<file path="src/rtl/fifo_rd_stream.sv">
// ---------------------------------------------------------------------------
// fifo_rd_stream
//
// Read-side consumer stage for the async FIFO. It runs entirely in the read
// clock domain. It pops words from the FIFO head and presents them
// downstream as a registered valid/ready stream through a 2-entry skid
// buffer.
//
// rd_inc depends only on rd_empty and the buffer state. There is therefore
// no combinational path from out_ready to the FIFO pop strobe, and the
// stage still sustains one word per cycle.
//
// Parameters:
//   DSIZE   data word width (must match the FIFO's DSIZE)
//   CNT_W   width of the statistics counters (used with FIFO_RD_STATS_EN)
//
// Ports:
//   clk         read-domain clock (same net as the FIFO rd_clk)
//   rst         synchronous active-high reset (same net as the FIFO rd_rst)
//   rd_empty    FIFO empty flag; rd_data is invalid while high
//   rd_data     FIFO head word, valid whenever rd_empty = 0
//   rd_inc      pop strobe to the FIFO
//   out_valid   out_data holds a valid word
//   out_ready   downstream accepts the word this cycle
//   out_data    head word of the skid buffer, straight from a register
//   out_level   skid buffer occupancy, 0..2
//
// Optional feature, macro FIFO_RD_STATS_EN:
//   stat_clr    synchronous clear of both counters
//   stat_words  saturating count of transfers (out_valid && out_ready)
//   stat_stalls saturating count of cycles with out_valid && !out_ready
// ---------------------------------------------------------------------------
module fifo_rd_stream #(
    parameter int DSIZE = 8,
    parameter int CNT_W = 16
) (
    input  logic             clk,
    input  logic             rst,
    input  logic             rd_empty,
    input  logic [DSIZE-1:0] rd_data,
    output logic             rd_inc,
    output logic             out_valid,
    input  logic             out_ready,
    output logic [DSIZE-1:0] out_data,
    output logic [1:0]       out_level
`ifdef FIFO_RD_STATS_EN
    ,
    input  logic             stat_clr,
    output logic [CNT_W-1:0] stat_words,
    output logic [CNT_W-1:0] stat_stalls
`endif
);

    // Reject nonsensical widths at elaboration time.
    if (DSIZE < 1 || CNT_W < 1) begin : g_param_check
        $error("fifo_rd_stream: DSIZE and CNT_W must be at least 1");
    end

    // The state encoding equals the occupancy, so out_level is the state.
    typedef enum logic [1:0] {
        S_EMPTY = 2'd0,
        S_ONE   = 2'd1,
        S_TWO   = 2'd2
    } state_t;

    state_t           state;
    state_t           state_nxt;
    logic [DSIZE-1:0] ent0;
    logic [DSIZE-1:0] ent1;
    logic [DSIZE-1:0] ent0_nxt;
    logic [DSIZE-1:0] ent1_nxt;
    logic             push;
    logic             pop;

    // The FIFO is popped whenever it has data and a slot is guaranteed free.
    // In ONE, a pushed word goes either to ent0 (on a simultaneous pop) or
    // to ent1, so no look at out_ready is needed.
    assign rd_inc    = !rst && !rd_empty && (state != S_TWO);
    assign push      = rd_inc;
    assign out_valid = (state != S_EMPTY);
    assign pop       = out_valid && out_ready;
    assign out_data  = ent0;
    assign out_level = state;

    always_comb begin
        state_nxt = state;
        ent0_nxt  = ent0;
        ent1_nxt  = ent1;
        unique case (state)
            S_EMPTY: begin
                if (push) begin
                    ent0_nxt  = rd_data;
                    state_nxt = S_ONE;
                end
            end
            S_ONE: begin
                if (push && pop) begin
                    ent0_nxt = rd_data;
                end else if (push) begin
                    ent1_nxt  = rd_data;
                    state_nxt = S_TWO;
                end else if (pop) begin
                    state_nxt = S_EMPTY;
                end
            end
            S_TWO: begin
                // rd_inc is forced low here, so only a pop can happen.
                if (pop) begin
                    ent0_nxt  = ent1;
                    state_nxt = S_ONE;
                end
            end
            default: begin
                state_nxt = S_EMPTY;
            end
        endcase
    end

    always_ff @(posedge clk) begin
        if (rst) begin
            state <= S_EMPTY;
            ent0  <= '0;
            ent1  <= '0;
        end else begin
            state <= state_nxt;
            ent0  <= ent0_nxt;
            ent1  <= ent1_nxt;
        end
    end

`ifdef FIFO_RD_STATS_EN
    logic stall;

    assign stall = out_valid && !out_ready;

    // Both counters saturate at all-ones. A clear wins over an increment
    // that lands in the same cycle.
    always_ff @(posedge clk) begin
        if (rst || stat_clr) begin
            stat_words  <= '0;
            stat_stalls <= '0;
        end else begin
            if (pop && (stat_words != {CNT_W{1'b1}})) begin
                stat_words <= stat_words + CNT_W'(1);
            end
            if (stall && (stat_stalls != {CNT_W{1'b1}})) begin
                stat_stalls <= stat_stalls + CNT_W'(1);
            end
        end
    end
`endif

endmodule

</file>
<file path="config.mk">
export PLATFORM = asap7
export DESIGN_NAME = fifo_rd_stream
export DESIGN_NICKNAME = d
export VERILOG_FILES = /design/src/rtl/fifo_rd_stream.sv
export SDC_FILE = /design/constraint.sdc
export NUM_CORES = 1
export LEC_CHECK = 0
export BUFFER_PORTS_ARGS = -buffer_cell BUFx3_ASAP7_75t_R
export CORE_MARGIN = 1.2
export CORE_UTILIZATION = 30
export CORNER = WC
export DETAILED_ROUTE_END_ITERATION = 6
export PLACE_DENSITY_LB_ADDON = 0.05
export SLEW_MARGIN = 40
export SYNTH_ARGS = -nofsm -noshare
export SYNTH_HDL_FRONTEND = slang
export SYNTH_SLANG_ARGS = --single-unit
</file>
<file path="constraint.sdc">
# times in ps, capacitances in fF
create_clock -name clk -period 405 [get_ports clk]
set_input_delay 0 -clock clk [delete_from_list [all_inputs] [get_ports clk]]
set_output_delay 0 -clock clk [all_outputs]
set_load 1 [all_outputs]
</file>
<file path="asap7_excerpts/config.mk">
# Excerpt of asap7/config.mk
# The design's config.mk overrides what is set with ?=.
export DONT_USE_CELLS          = *x1p*_ASAP7* *xp*_ASAP7*
export DONT_USE_CELLS          += SDF* ICG*
export PLACE_DENSITY ?= 0.60
export MIN_ROUTING_LAYER       ?= M2
export MIN_CLK_ROUTING_LAYER   ?= M4
export MAX_ROUTING_LAYER       ?= M7
</file>
<file path="asap7_excerpts/tech.lef">
# Excerpt of asap7/lef/asap7_tech_1x_201209.lef
LAYER M2
  TYPE ROUTING ;
  DIRECTION HORIZONTAL ;
  WIDTH 0.018 ;
  PITCH 0.045 0.036 ;
END M2
LAYER M3
  TYPE ROUTING ;
  DIRECTION VERTICAL ;
  PITCH 0.036 ;
  WIDTH 0.018 ;
END M3
LAYER M4
  TYPE ROUTING ;
  DIRECTION HORIZONTAL ;
  PITCH 0.048 ;
  WIDTH 0.024 ;
END M4
LAYER M5
  TYPE ROUTING ;
  DIRECTION VERTICAL ;
  PITCH 0.048 ;
  WIDTH 0.024 ;
END M5
LAYER M6
  TYPE ROUTING ;
  DIRECTION HORIZONTAL ;
  PITCH 0.064 ;
  WIDTH 0.032 ;
END M6
LAYER M7
  TYPE ROUTING ;
  DIRECTION VERTICAL ;
  PITCH 0.064 ;
  WIDTH 0.032 ;
  TYPE ROUTING ;
  DIRECTION VERTICAL ;
END M7
# Excerpt of asap7/lef/asap7sc7p5t_28_R_1x_220121a.lef
SITE asap7sc7p5t
  CLASS CORE ;
  SIZE 0.054 BY 0.270 ;
END asap7sc7p5t
</file>
<file path="asap7_excerpts/setRC.tcl">
# Excerpt of asap7/setRC.tcl
# Resistance in kohm and capacitance in fF, per um of wire. Final timing uses extracted values instead.
set_layer_rc -layer M2 -resistance 4.62311E-02 -capacitance 1.84542E-01
set_layer_rc -layer M3 -resistance 3.63251E-02 -capacitance 1.53955E-01
set_layer_rc -layer M4 -resistance 2.03083E-02 -capacitance 1.89434E-01
set_layer_rc -layer M5 -resistance 1.93005E-02 -capacitance 1.71593E-01
set_layer_rc -layer M6 -resistance 1.18619E-02 -capacitance 1.76146E-01
set_layer_rc -layer M7 -resistance 1.25311E-02 -capacitance 1.47030E-01
set_wire_rc -signal -resistance 3.23151E-02 -capacitance 1.73323E-01
set_wire_rc -clock -resistance 5.13971E-02 -capacitance 1.44549E-01
</file>
<file path="asap7_excerpts/cells.lib">
/* Excerpt of the cell library that the flow read, with its values unchanged. It holds, for a
   selection of cell families, the type with the most instances after synthesis of the first run. It
   also covers part of the worst setup path after layout of the first run. Delay tables are given
   for some arcs of that path. Where several tables fit an arc's edges, the slowest sets its delay;
   tables that set no delay on this path are left out. Further tables are examples, with their first
   few index points only. Units and nominal conditions, the same in each file, are given once. Other
   cells, attributes and tables are omitted. */
/* asap7/lib/NLDM/asap7sc7p5t_INVBUF_RVT_SS_nldm_220122.lib.gz */
library (asap7sc7p5t_INVBUF_RVT_SS_nldm_211120) {
  delay_model : table_lookup;
  capacitive_load_unit (1,ff);
  leakage_power_unit : "1pW";
  time_unit : "1ps";
  voltage_unit : "1V";
  input_threshold_pct_fall : 50;
  input_threshold_pct_rise : 50;
  nom_temperature : 100;
  nom_voltage : 0.63;
  output_threshold_pct_fall : 50;
  output_threshold_pct_rise : 50;
  slew_lower_threshold_pct_fall : 10;
  slew_lower_threshold_pct_rise : 10;
  slew_upper_threshold_pct_fall : 90;
  slew_upper_threshold_pct_rise : 90;
  operating_conditions (PVT_0P63V_100C) {
    process : 1;
    temperature : 100;
    voltage : 0.63;
  }
  lu_table_template (delay_template_7x7_x1) {
    variable_1 : input_net_transition;
    variable_2 : total_output_net_capacitance;
  }
  cell (BUFx2_ASAP7_75t_R) {
    area : 0.0729;
    pin (Y) {
      direction : output;
      function : "A";
      timing () {
        related_pin : "A";
        timing_sense : positive_unate;
        timing_type : combinational;
        cell_fall (delay_template_7x7_x1) {
          index_1 ("5, 10, 20, 40, 80, 160, 320");
          index_2 ("1.44, 2.88, 5.76, 11.52, 23.04, 46.08, 92.16");
          values ( \
            "27.6902, 32.3373, 40.2369, 54.6986, 82.7959, 138.678, 250.223", \
            "29.3422, 33.9744, 41.8852, 56.3616, 84.4575, 140.361, 251.908", \
            "32.9584, 37.607, 45.5072, 60.0092, 88.1342, 144.035, 255.588", \
            "39.9892, 44.6455, 52.5143, 66.8659, 94.9252, 150.788, 262.339", \
            "51.0861, 56.051, 64.2226, 78.8034, 106.827, 162.144, 273.686", \
            "65.5947, 71.0918, 79.6918, 94.6481, 122.853, 178.479, 288.892", \
            "84.2326, 90.3932, 99.7744, 115.247, 143.56, 199.475, 310.949" \
          );
        }
      }
    }
    pin (A) {
      direction : input;
      capacitance : 0.5065;
      rise_capacitance : 0.5065;
      fall_capacitance : 0.506375;
    }
  }
  cell (BUFx6f_ASAP7_75t_R) {
    area : 0.1458;
    leakage_power () {
      value : 5657.71;
    }
    pin (Y) {
      direction : output;
      function : "A";
    }
    pin (A) {
      direction : input;
      capacitance : 1.11924;
      rise_capacitance : 1.11924;
      fall_capacitance : 1.11802;
    }
  }
  cell (INVx1_ASAP7_75t_R) {
    area : 0.04374;
    leakage_power () {
      value : 707.158;
    }
    pin (Y) {
      direction : output;
      function : "!A";
    }
    pin (A) {
      direction : input;
      capacitance : 0.578766;
      rise_capacitance : 0.578766;
      fall_capacitance : 0.578112;
    }
  }
}
/* asap7/lib/NLDM/asap7sc7p5t_OA_RVT_SS_nldm_211120.lib.gz */
library (asap7sc7p5t_OA_RVT_SS_nldm_211120) {
  lu_table_template (delay_template_7x7_x1) {
    variable_1 : input_net_transition;
    variable_2 : total_output_net_capacitance;
  }
  cell (OA211x2_ASAP7_75t_R) {
    area : 0.11664;
    leakage_power () {
      value : 2244.72;
    }
    pin (Y) {
      direction : output;
      function : "(A1 * B * C) + (A2 * B * C)";
      timing () {
        related_pin : "B";
        timing_sense : positive_unate;
        timing_type : combinational;
        when : "(A1 * !A2 * C)";
        cell_rise (delay_template_7x7_x1) {
          index_1 ("5, 10, 20, 40, 80, 160, 320");
          index_2 ("1.44, 2.88, 5.76, 11.52, 23.04, 46.08, 92.16");
          values ( \
            "38.8606, 45.3558, 56.3004, 75.8177, 113.157, 187.057, 334.455", \
            "40.259, 46.7814, 57.7156, 77.2451, 114.58, 188.487, 335.882", \
            "42.9015, 49.4173, 60.3467, 79.8734, 117.222, 191.123, 338.524", \
            "48.0849, 54.5806, 65.5004, 85.0264, 122.377, 196.284, 343.685", \
            "56.939, 63.5229, 74.5486, 94.1304, 131.513, 205.408, 352.821", \
            "69.511, 76.3504, 87.5727, 107.378, 145.106, 218.968, 366.325", \
            "85.0829, 92.5913, 104.281, 124.368, 161.913, 236.003, 383.517" \
          );
        }
      }
    }
    pin (A1) {
      direction : input;
      capacitance : 0.452518;
      rise_capacitance : 0.450054;
      fall_capacitance : 0.452518;
    }
    pin (A2) {
      direction : input;
      capacitance : 0.481403;
      rise_capacitance : 0.481403;
      fall_capacitance : 0.480953;
    }
    pin (B) {
      direction : input;
      capacitance : 0.364942;
      rise_capacitance : 0.364942;
      fall_capacitance : 0.359935;
    }
    pin (C) {
      direction : input;
      capacitance : 0.375156;
      rise_capacitance : 0.375156;
      fall_capacitance : 0.368269;
    }
  }
}
/* asap7/lib/NLDM/asap7sc7p5t_SEQ_RVT_SS_nldm_220123.lib */
library (asap7sc7p5t_SEQ_RVT_SS_nldm_220123) {
  lu_table_template (delay_template_7x7) {
    variable_1 : input_net_transition;
    variable_2 : total_output_net_capacitance;
  }
  power_lut_template (passive_power_template_7x1) {
    variable_1 : input_transition_time;
  }
  cell (DFFHQNx1_ASAP7_75t_R) {
    area : 0.2916;
    leakage_power () {
      value : 3148.24;
    }
    pin (QN) {
      direction : output;
      function : "IQN";
      timing () {
        related_pin : "CLK";
        timing_sense : non_unate;
        timing_type : rising_edge;
        cell_fall (delay_template_7x7) {
          index_1 ("5, 10, 20, 40, 80, 160, 320");
          index_2 ("0.72, 1.44, 2.88, 5.76, 11.52, 23.04, 46.08");
          values ( \
            "68.9433, 77.2515, 90.3294, 109.369, 140.568, 197.644, 309.42", \
            "70.7562, 79.0601, 92.1511, 111.196, 142.39, 199.458, 311.233", \
            "74.375, 82.6789, 95.7604, 114.813, 145.952, 203.077, 314.854", \
            "81.2066, 89.5065, 102.591, 121.647, 152.842, 209.916, 321.694", \
            "91.8459, 100.137, 113.216, 132.27, 163.476, 220.554, 332.333", \
            "106.723, 115.02, 128.135, 147.19, 178.431, 235.508, 347.295", \
            "127.73, 135.986, 149.019, 168.13, 199.333, 256.593, 368.331" \
          );
        }
      }
    }
    pin (CLK) {
      direction : input;
      capacitance : 0.446638;
      rise_capacitance : 0.446567;
      fall_capacitance : 0.446638;
      internal_power () {
        when : "(!D * !QN)";
        fall_power (passive_power_template_7x1) {
          index_1 ("5, 10");
          values ( \
            "0.451302, 0.449199" \
          );
        }
      }
    }
    pin (D) {
      direction : input;
      capacitance : 0.524726;
      rise_capacitance : 0.524726;
      fall_capacitance : 0.518657;
    }
    ff (IQN,IQNN) {
      clocked_on : "CLK";
      next_state : "!D";
    }
  }
}
/* asap7/lib/NLDM/asap7sc7p5t_SIMPLE_RVT_SS_nldm_211120.lib.gz */
library (asap7sc7p5t_SIMPLE_RVT_SS_nldm_211120) {
  cell (AND3x1_ASAP7_75t_R) {
    area : 0.08748;
    leakage_power () {
      value : 1507.8;
    }
    pin (Y) {
      direction : output;
      function : "(A * B * C)";
    }
    pin (A) {
      direction : input;
      capacitance : 0.548668;
      rise_capacitance : 0.547046;
      fall_capacitance : 0.548668;
    }
    pin (B) {
      direction : input;
      capacitance : 0.511133;
      rise_capacitance : 0.511133;
      fall_capacitance : 0.501984;
    }
    pin (C) {
      direction : input;
      capacitance : 0.510343;
      rise_capacitance : 0.510343;
      fall_capacitance : 0.499426;
    }
  }
}
</file>
# Cells and area after synthesis of the first run, for the excerpt's cell types
# cell_type n total_area_um2
set synth_cell_usage {}
lappend synth_cell_usage {DFFHQNx1 18 5.249}
lappend synth_cell_usage {INVx1 13 0.569}
lappend synth_cell_usage {AND3x1 11 0.962}
lappend synth_cell_usage {BUFx6f 10 1.458}
lappend synth_cell_usage {OA211x2 10 1.166}
lappend synth_cell_usage {BUFx2 6 0.437}
lappend synth_cell_usage {{types not in the excerpt (12)} 55 5.715}
lappend synth_cell_usage {total 123 15.557}

# Slew, load and delay along the final worst setup path of the first run
# With extracted wires. A load is pins plus wire; the timer also models wire resistance, so a delay can differ from the table's value at that load.
dict set report layout_launch {
  path_type {register -> register}
  launch_clk_at_ps 66.3
}
# cell_type pins edges input_wire_delay_ps input_transition_ps fanout load_fF cell_delay_ps
set layout_path_arcs {}
lappend layout_path_arcs {DFFHQNx1 {CLK -> QN} {rise -> fall} 0.0 49.1 7 4.45 115.1}
lappend layout_path_arcs {OR5x1 {B -> Y} {fall -> fall} 0.4 72.8 1 0.55 74.6}
lappend layout_path_arcs {BUFx2 {A -> Y} {fall -> fall} 0.0 24.3 16 13.48 64.9}
lappend layout_path_arcs {NAND2x1 {B -> Y} {fall -> rise} 2.6 79.1 1 0.55 28.6}
lappend layout_path_arcs {OA211x2 {B -> Y} {rise -> rise} 0.0 31.4 1 0.62 42.1}
dict set report layout_path_end {
  arrival_time_ps 394.9
  required_ps 452.4
  path_slack_ps 57.6
}

==> results of run 1 <==
-- routing by layer --
layer | GRT usage (%) | vias up | wire length (microns)
M1 | - | 474 | -
M2 | 9.86 | 615 | 139
M3 | 7.67 | 41 | 128
M4 | 1.63 | 16 | 21
M5 | 1.46 | 0 | 9
M6 | 0 | 0 | 0
M7 | 0 | - | 0
-- what timing repair did --
action | 4_1_cts | 5_1_grt
setup buffers | 0 | 0
hold endpoints to repair | 17 | 1
hold buffers | 17 | 1
-- per-stage QoR --
stage	utilization, %	hold slack, ps
after floorplan	-	27.7
after global routing	37.4	1.37
after detailed placement	34.1	56.4
after CTS	37.2	0.379
after global placement	34.1	56.4
final	37.4	4.36
-- layout make-up --
cell class	count	area, sq um
inverters	13	0.569
well taps	52	1.52
multi-input cells	73	7.41
flip-flops and latches	18	5.25
fillers	288	31.3
clock buffers	4	0.335
repair buffers	45	3.62
-- how the worst min path moves through the flow --
stage | to | depth (start not counted)
after floorplan | out_data[2] | 3
after global placement | ent1[0] | 2
after detailed placement | ent1[0] | 2
after CTS | ent1[4] | 3
after global routing | out_data[5] | 5
final | out_data[5] | 5
-- sequential cells by signal, summed over array words and instances, names as in the netlist --
name / count
out_level: 2
out_data: 8
ent1: 8
-- logic make-up after synthesis --
| group | count (synthesis) | synth area share [%] |
|---|---|---|
| and+or+nand+nor | 43 | 25.5 |
| buffers and inverters | 32 | 18.7 |
| AOI/OAI and AO/OA | 30 | 22.1 |
| DFF | 18 | 33.7 |
-- tightest hold or removal path: cells and delay by family --
kind	cells	cell delay, ps
compound gates	2	25
simple gates	1	25
buf+inv	2	49
-- cell usage in the layout (no fill, tap or decap), types with 9 or more instances in the layout --
| master | n |
|---|---|
| BUFx2 | 25 |
| DFFHQNx1 | 18 |
| INVx1 | 13 |
| BUFx3 | 23 |
| OA211x2 | 10 |
| AND3x1 | 11 |
| NAND2x1 | 9 |
-- power by group through the flow --
stage          sequential (uW)  clock, uW  combinational (uW)
5_1_grt                   45.4       24.3                21.5
6_report                  45.2       22.5                20.2
2_1_floorplan             46.8          0                14.0
3_5_place_dp              47.0          0                18.1
4_1_cts                   45.2       23.3                20.3
3_3_place_gp              47.0          0                18.1
==> metrics.md, run 1 <==
| Metric | Value |
|---|---|
| Status | completed |
| Count leader, synth | DFFHQNx1 |
| Placed cell area | 17.0 sq um |
| Starting Density | 31.1% |
| Pint | 63.8 uW |
| Worst EP arrival | 395 ps |
| GP Congestion | 0.483 |
| Sink Count | 18 |
| Max Slew Vio Count | 0 |
| Worst Tran Pin Value | 126 ps |
| Post-route clock period utilization | 85.8% |
| Row count | 26 |
| Distinct cell type count of the synthesized netlist | 18 |
| Die Wd | 9.60 microns |
| Clock share of power | 25.6% |
| Sw power | 23.8 uW |
| Post-synth net total | 135 |
| RSZ-0062 raised after global routing | false |
| Maximum clock insertion buffer count | 2 |
| Vias/cell | 5.59 |
| Mapped Cells | 123 |
| Flops & latches, synth | 18 |
| Post-synth top flop | DFFHQNx1 |
| Worst Setup Path Type | reg2reg |
| CTS tree | built |
| First-pass GRT wire length | 486 microns |
| Crit-path slowest cell | DFFHQNx1 |
| Pwr per Cell Area | 4700 nW/um^2 |
| Maximum capacitance violations | 0 |
| Leakage | 0.237 uW |
| Hold Fails Final Rpt | 0 |
| Crit path capture type | register |
| Routed vias | 1,146 |
| TritonRoute pass-1 iters | 2 |
| YS warnings | 1 |
| GR Overflow Total | 0 |
| Number of global-route vias before repair | 1,077 |
| Antenna Cells | 0 |
| Worst EP required | 452 ps |
| HP Class | in2reg |
| Fin area | 18.7 sq um |
| Post-Place Worst Slack | 66.2 ps |
| Post-synthesis async set-or-reset flop share | 0% |
| Combinational Power Share | 23.0% |
| Fin cells | 205 |
| Slew margin rel. | 60.7% |
| Largest area contributor in the netlist | DFFHQNx1 |
| Clk Latency, worst-skew pair | 67 ps |
| Placed cell count | 183 |
| Final setup fails | 0 |
| Final min period | 347 ps |
| Reg2reg start | out_level[0] |
| Num CTS Buffers | 3 |
| CTS root buf | BUFx2 |
| Clock Skews | 5.65 ps |
| Layout area overhead | 20.1% |
| Bufs and invs on worst path | 1 |
| Routed WL per cell | 1.46 microns |
| Largest net degree at the start of global routing | 20 |
| CP Cell Sequence | OR5x1, BUFx2, NAND2x1, OA211x2 |
| FMAX | 2880 MHz |
| Die Height | 9.60 microns |
| Top cells by area, synth | DFFHQNx1 34%, BUFx6f 9.4%, OA211x2 7.5%, AND3x1 6.2%, AOI21x1 6.0% |
| Crit path launch type | register |
| DRC viols | 0 |
| Sequential share of the synthesized area | 33.7% |
| Initial drt markers | 29 |
| Reg clk slew, reported paths | 50 ps |
| Netlist Area Pre-Place | 15.6 sq um |
| Seq pwr share | 51.4% |
| Final Worst Setup Slack | 57.6 ps |
| Reg2Reg Depth | 4 |
| Top-area cell type share of the netlist area | 33.7% |
| Setup_tns | 0 ps |
| Antenna-violating nets left | 0 |
| Switching fraction of total power | 27.1% |
| Ports | 24 |
| Reg2reg end | ent1[1] |
| VDD IR-drop max | 812 uV |
| Syn Area/Cell | 0.126 sq um |
| CP top delay family | flip-flops |
| Layout cell share with drive strength beyond 1 | 44.4% |
| CP Depth | 4 |
| Hold Crit Start | rd_data[5] |
| Core Area | 50.0 sq um |
| Port Buffer Count | 23 |
| Gr usage total | 4.23% |
| Die area | 92.2 sq um |
| Total design power | 87.9 uW |
| Worst-path maximum fanout | 16 |
| Post-synth top cells | 18 x DFFHQNx1, 13 x INVx1, 11 x AND3x1 |
| Worst R2R Setup Slack | 58 ps |
| CTS resizes | 0 |
| Final Net Count | 166 |
| Routed WL | 299 microns |
| Crit path largest cell delay | 115 ps |
| DP HPWL | 210 microns |
| CTS H-tree lvls | 1 |
| CP startpoint | out_level[0] |
| CP endpoint | ent1[1] |
Power figures use the tool's default switching activity.
==> run 2, diff against run 1 <==
ABC_AREA = 1   (was unset)
==> metrics.md, run 2 <==
| Metric | Value |
|---|---|
| Sequential share of the synthesized area | 32.0% |
| Seq pwr share | 49.8% |
| Largest area contributor in the netlist | DFFHQNx1 |
| Sink Count | 18 |
| HP Class | in2reg |
| Reg2reg end | out_data[3] |
| Fin cells | 232 |
| Clock Skews | 4.95 ps |
| Post-synth top cells | 21 x INVx1, 18 x DFFHQNx1, 17 x AOI21x1 |
| Most frequent cells in the layout | 31 x BUFx2, 24 x BUFx3, 21 x INVx1 |
| Post-Place Worst Slack | 41.2 ps |
| Pwr per Cell Area | 4060 nW/um^2 |
| Distinct cell type count of the synthesized netlist | 18 |
| Post-layout util | 42.2% |
| Layout cell share with drive strength beyond 1 | 39.4% |
| Status | completed |
| Final Net Count | 193 |
| Post-synthesis async set-or-reset flop share | 0% |
| Maximum clock insertion buffer count | 2 |
| Die area | 96.0 sq um |
| Worst Tran Pin Value | 168 ps |
| Routed length on M4 | 21 microns |
| Worst R2R Setup Slack | 40 ps |
| Flops & latches, synth | 18 |
| Netlist Area Pre-Place | 16.4 sq um |
| Hold Path Stages | 6 |
| Setup_tns | 0 ps |
| Reg2reg start | out_level[0] |
| Initial drt markers | 17 |
| Final min period | 386 ps |
| Core Area | 51.6 sq um |
| RSZ-0062 raised after global routing | false |
| VDD IR-drop max | 923 uV |
| Routed WL | 322 microns |
| Reg area | 5.26 sq um |
| Leakage | 0.262 uW |
| GR Overflow Total | 0 |
| Routed vias | 1,204 |
| FMAX | 2590 MHz |
| Switching fraction of total power | 29.4% |
| Hold Crit Start | rd_data[1] |
| Slew margin rel. | 47.4% |
| Port Buffer Count | 23 |
| CTS root buf | BUFx2 |
| Hold Fails Final Rpt | 0 |
| DP HPWL | 240 microns |
| Antenna Cells | 0 |
| CTS H-tree lvls | 1 |
| Count leader, synth | INVx1 |
| Post-synth top flop | DFFHQNx1 |
| Clock share of power | 26.5% |
| Hold slack | 7.51 ps |
| Worst EP arrival | 386 ps |
| Die Height | 9.80 microns |
| DRC viols | 0 |
| GP Congestion | 0.491 |
| Post-synth net total | 143 |
| Reg clk slew, reported paths | 53 ps |
| Multi-input gate area | 9.35 sq um |
| Worst EP required | 405 ps |
| Worst-path maximum fanout | 18 |
| WHS Endpoint | out_data[1] |
| First-pass GRT wire length | 552 microns |
| Top-area cell type share of the netlist area | 32.0% |
| Routed WL per cell | 1.39 microns |
| Crit path capture type | output port |
| Row count | 26 |
| Post-route clock period utilization | 95.3% |
| Clk Latency, worst-skew pair | 68 ps |
| Syn Area/Cell | 0.125 sq um |
| Worst Setup Path Type | reg2out |
| Mapped Cells | 131 |
| Pint | 62.1 uW |
| Die Wd | 9.80 microns |
| CTS tree | built |
| Largest net degree at the start of global routing | 19 |
| Number of global-route vias before repair | 1,194 |
| Ports | 24 |
| Max Slew Vio Count | 0 |
| M3 wire length | 142 microns |
| Wire length on M2 | 143 microns |
| Layout area overhead | 32.4% |
| Crit path launch type | register |
| Most common cell after layout, fill and taps aside | BUFx2 |
| Gr usage total | 4.51% |
| Final Worst Setup Slack | 19.1 ps |
| Combinational Power Share | 23.7% |
| Antenna-violating nets left | 0 |
| YS warnings | 1 |
| Filler cells | 285 |
| Vias/cell | 5.19 |
| Top cells by area, synth | DFFHQNx1 32%, AOI21x1 12%, OAI21x1 11%, NAND3x1 8.8%, INVx1 5.6% |
| Maximum capacitance violations | 0 |
| Sw power | 26.0 uW |
| Reg2Reg Depth | 6 |
| Final setup fails | 0 |
| Placed cell count | 201 |
| TritonRoute pass-1 iters | 2 |
| Num CTS Buffers | 3 |
| Starting Density | 31.8% |
run 2: cell count changes after synthesis, moves of 4 or more:
| cell | delta |
|---|---|
| INVx1 | +8 |
| AO21x1 | +8 |
| NOR2x2 | +4 |
| NAND3x1 | +9 |
| AND3x1 | -11 |
| BUFx6f | -8 |
| OA211x2 | -9 |
| AOI21x1 | +9 |
| OR4x1 | -8 |
| OAI21x1 | +8 |
| OA21x2 | -4 |
run 2: worst max-delay path, stage by stage (launching register included):
cell and delay, ps:
DFFHQNx2 130, NAND2x2 44, BUFx3 69, AND2x2 47, BUFx3 25
run 2: per-layer routing:
metal / part of all wire [%] / vias to the layer above / track usage (%)
M1: - / 522 / -
M2: 44 / 626 / 10.8
M3: 44 / 41 / 7.60
M4: 6.5 / 15 / 1.71
M5: 4.3 / 0 / 1.99
M6: 0 / 0 / 0
M7: 0 / - / 0
run 2: power by group through the flow:
stage	Combinational, uW	Sequential [uW]	Clock (uW)
2_1_floorplan	13.2	45.7	0
3_3_place_gp	18.6	45.8	0
3_5_place_dp	18.6	45.8	0
4_1_cts	21.1	44.0	24.0
5_1_grt	22.3	44.1	25.1
6_report	20.9	44.0	23.4
run 2: cell families after synthesis:
group                  Yosys count  synth area share, %
AND/OR/NAND/NOR                 39                 27.6
AO/OA/AOI/OAI                   43                 29.3
flip-flops                      18                 32.0
buffers and inverters           31                 11.1
run 2: final cells by class:
cell class / count / share of cell area, %
clock buffer: 4 / 1.54
tap: 52 / 6.98
multi-input combinational: 82 / 43.0
timing repair buffer: 52 / 19.0
inverter: 24 / 5.23
sequential: 18 / 24.2
run 2: timing repair:
action	in CTS	in global routing
setup buffers	0	0
endpoints found under the hold margin	18	1
resized for setup	0	1
setup endpoints to repair	0	1
hold buffers	26	1
run 2: stage by stage:
| stage | power [uW] | instance area, sq um |
|---|---|---|
| 2_1_floorplan | 58.9 | 16.4 |
| 3_3_place_gp | 64.4 | 19.4 |
| 3_5_place_dp | 64.4 | 19.4 |
| 4_1_cts | 89.1 | 21.7 |
| 5_1_grt | 91.5 | 21.7 |
| 6_report | 88.4 | 21.7 |
run 2: how the worst max path moves through the flow:
stage / start / to
floorplan: out_level[0] / out_data[2]
global placement: out_level[0] / out_data[0]
detailed placement: out_level[0] / out_data[0]
CTS: out_level[0] / rd_inc
global route: out_level[0] / rd_inc
finish: out_level[0] / rd_inc
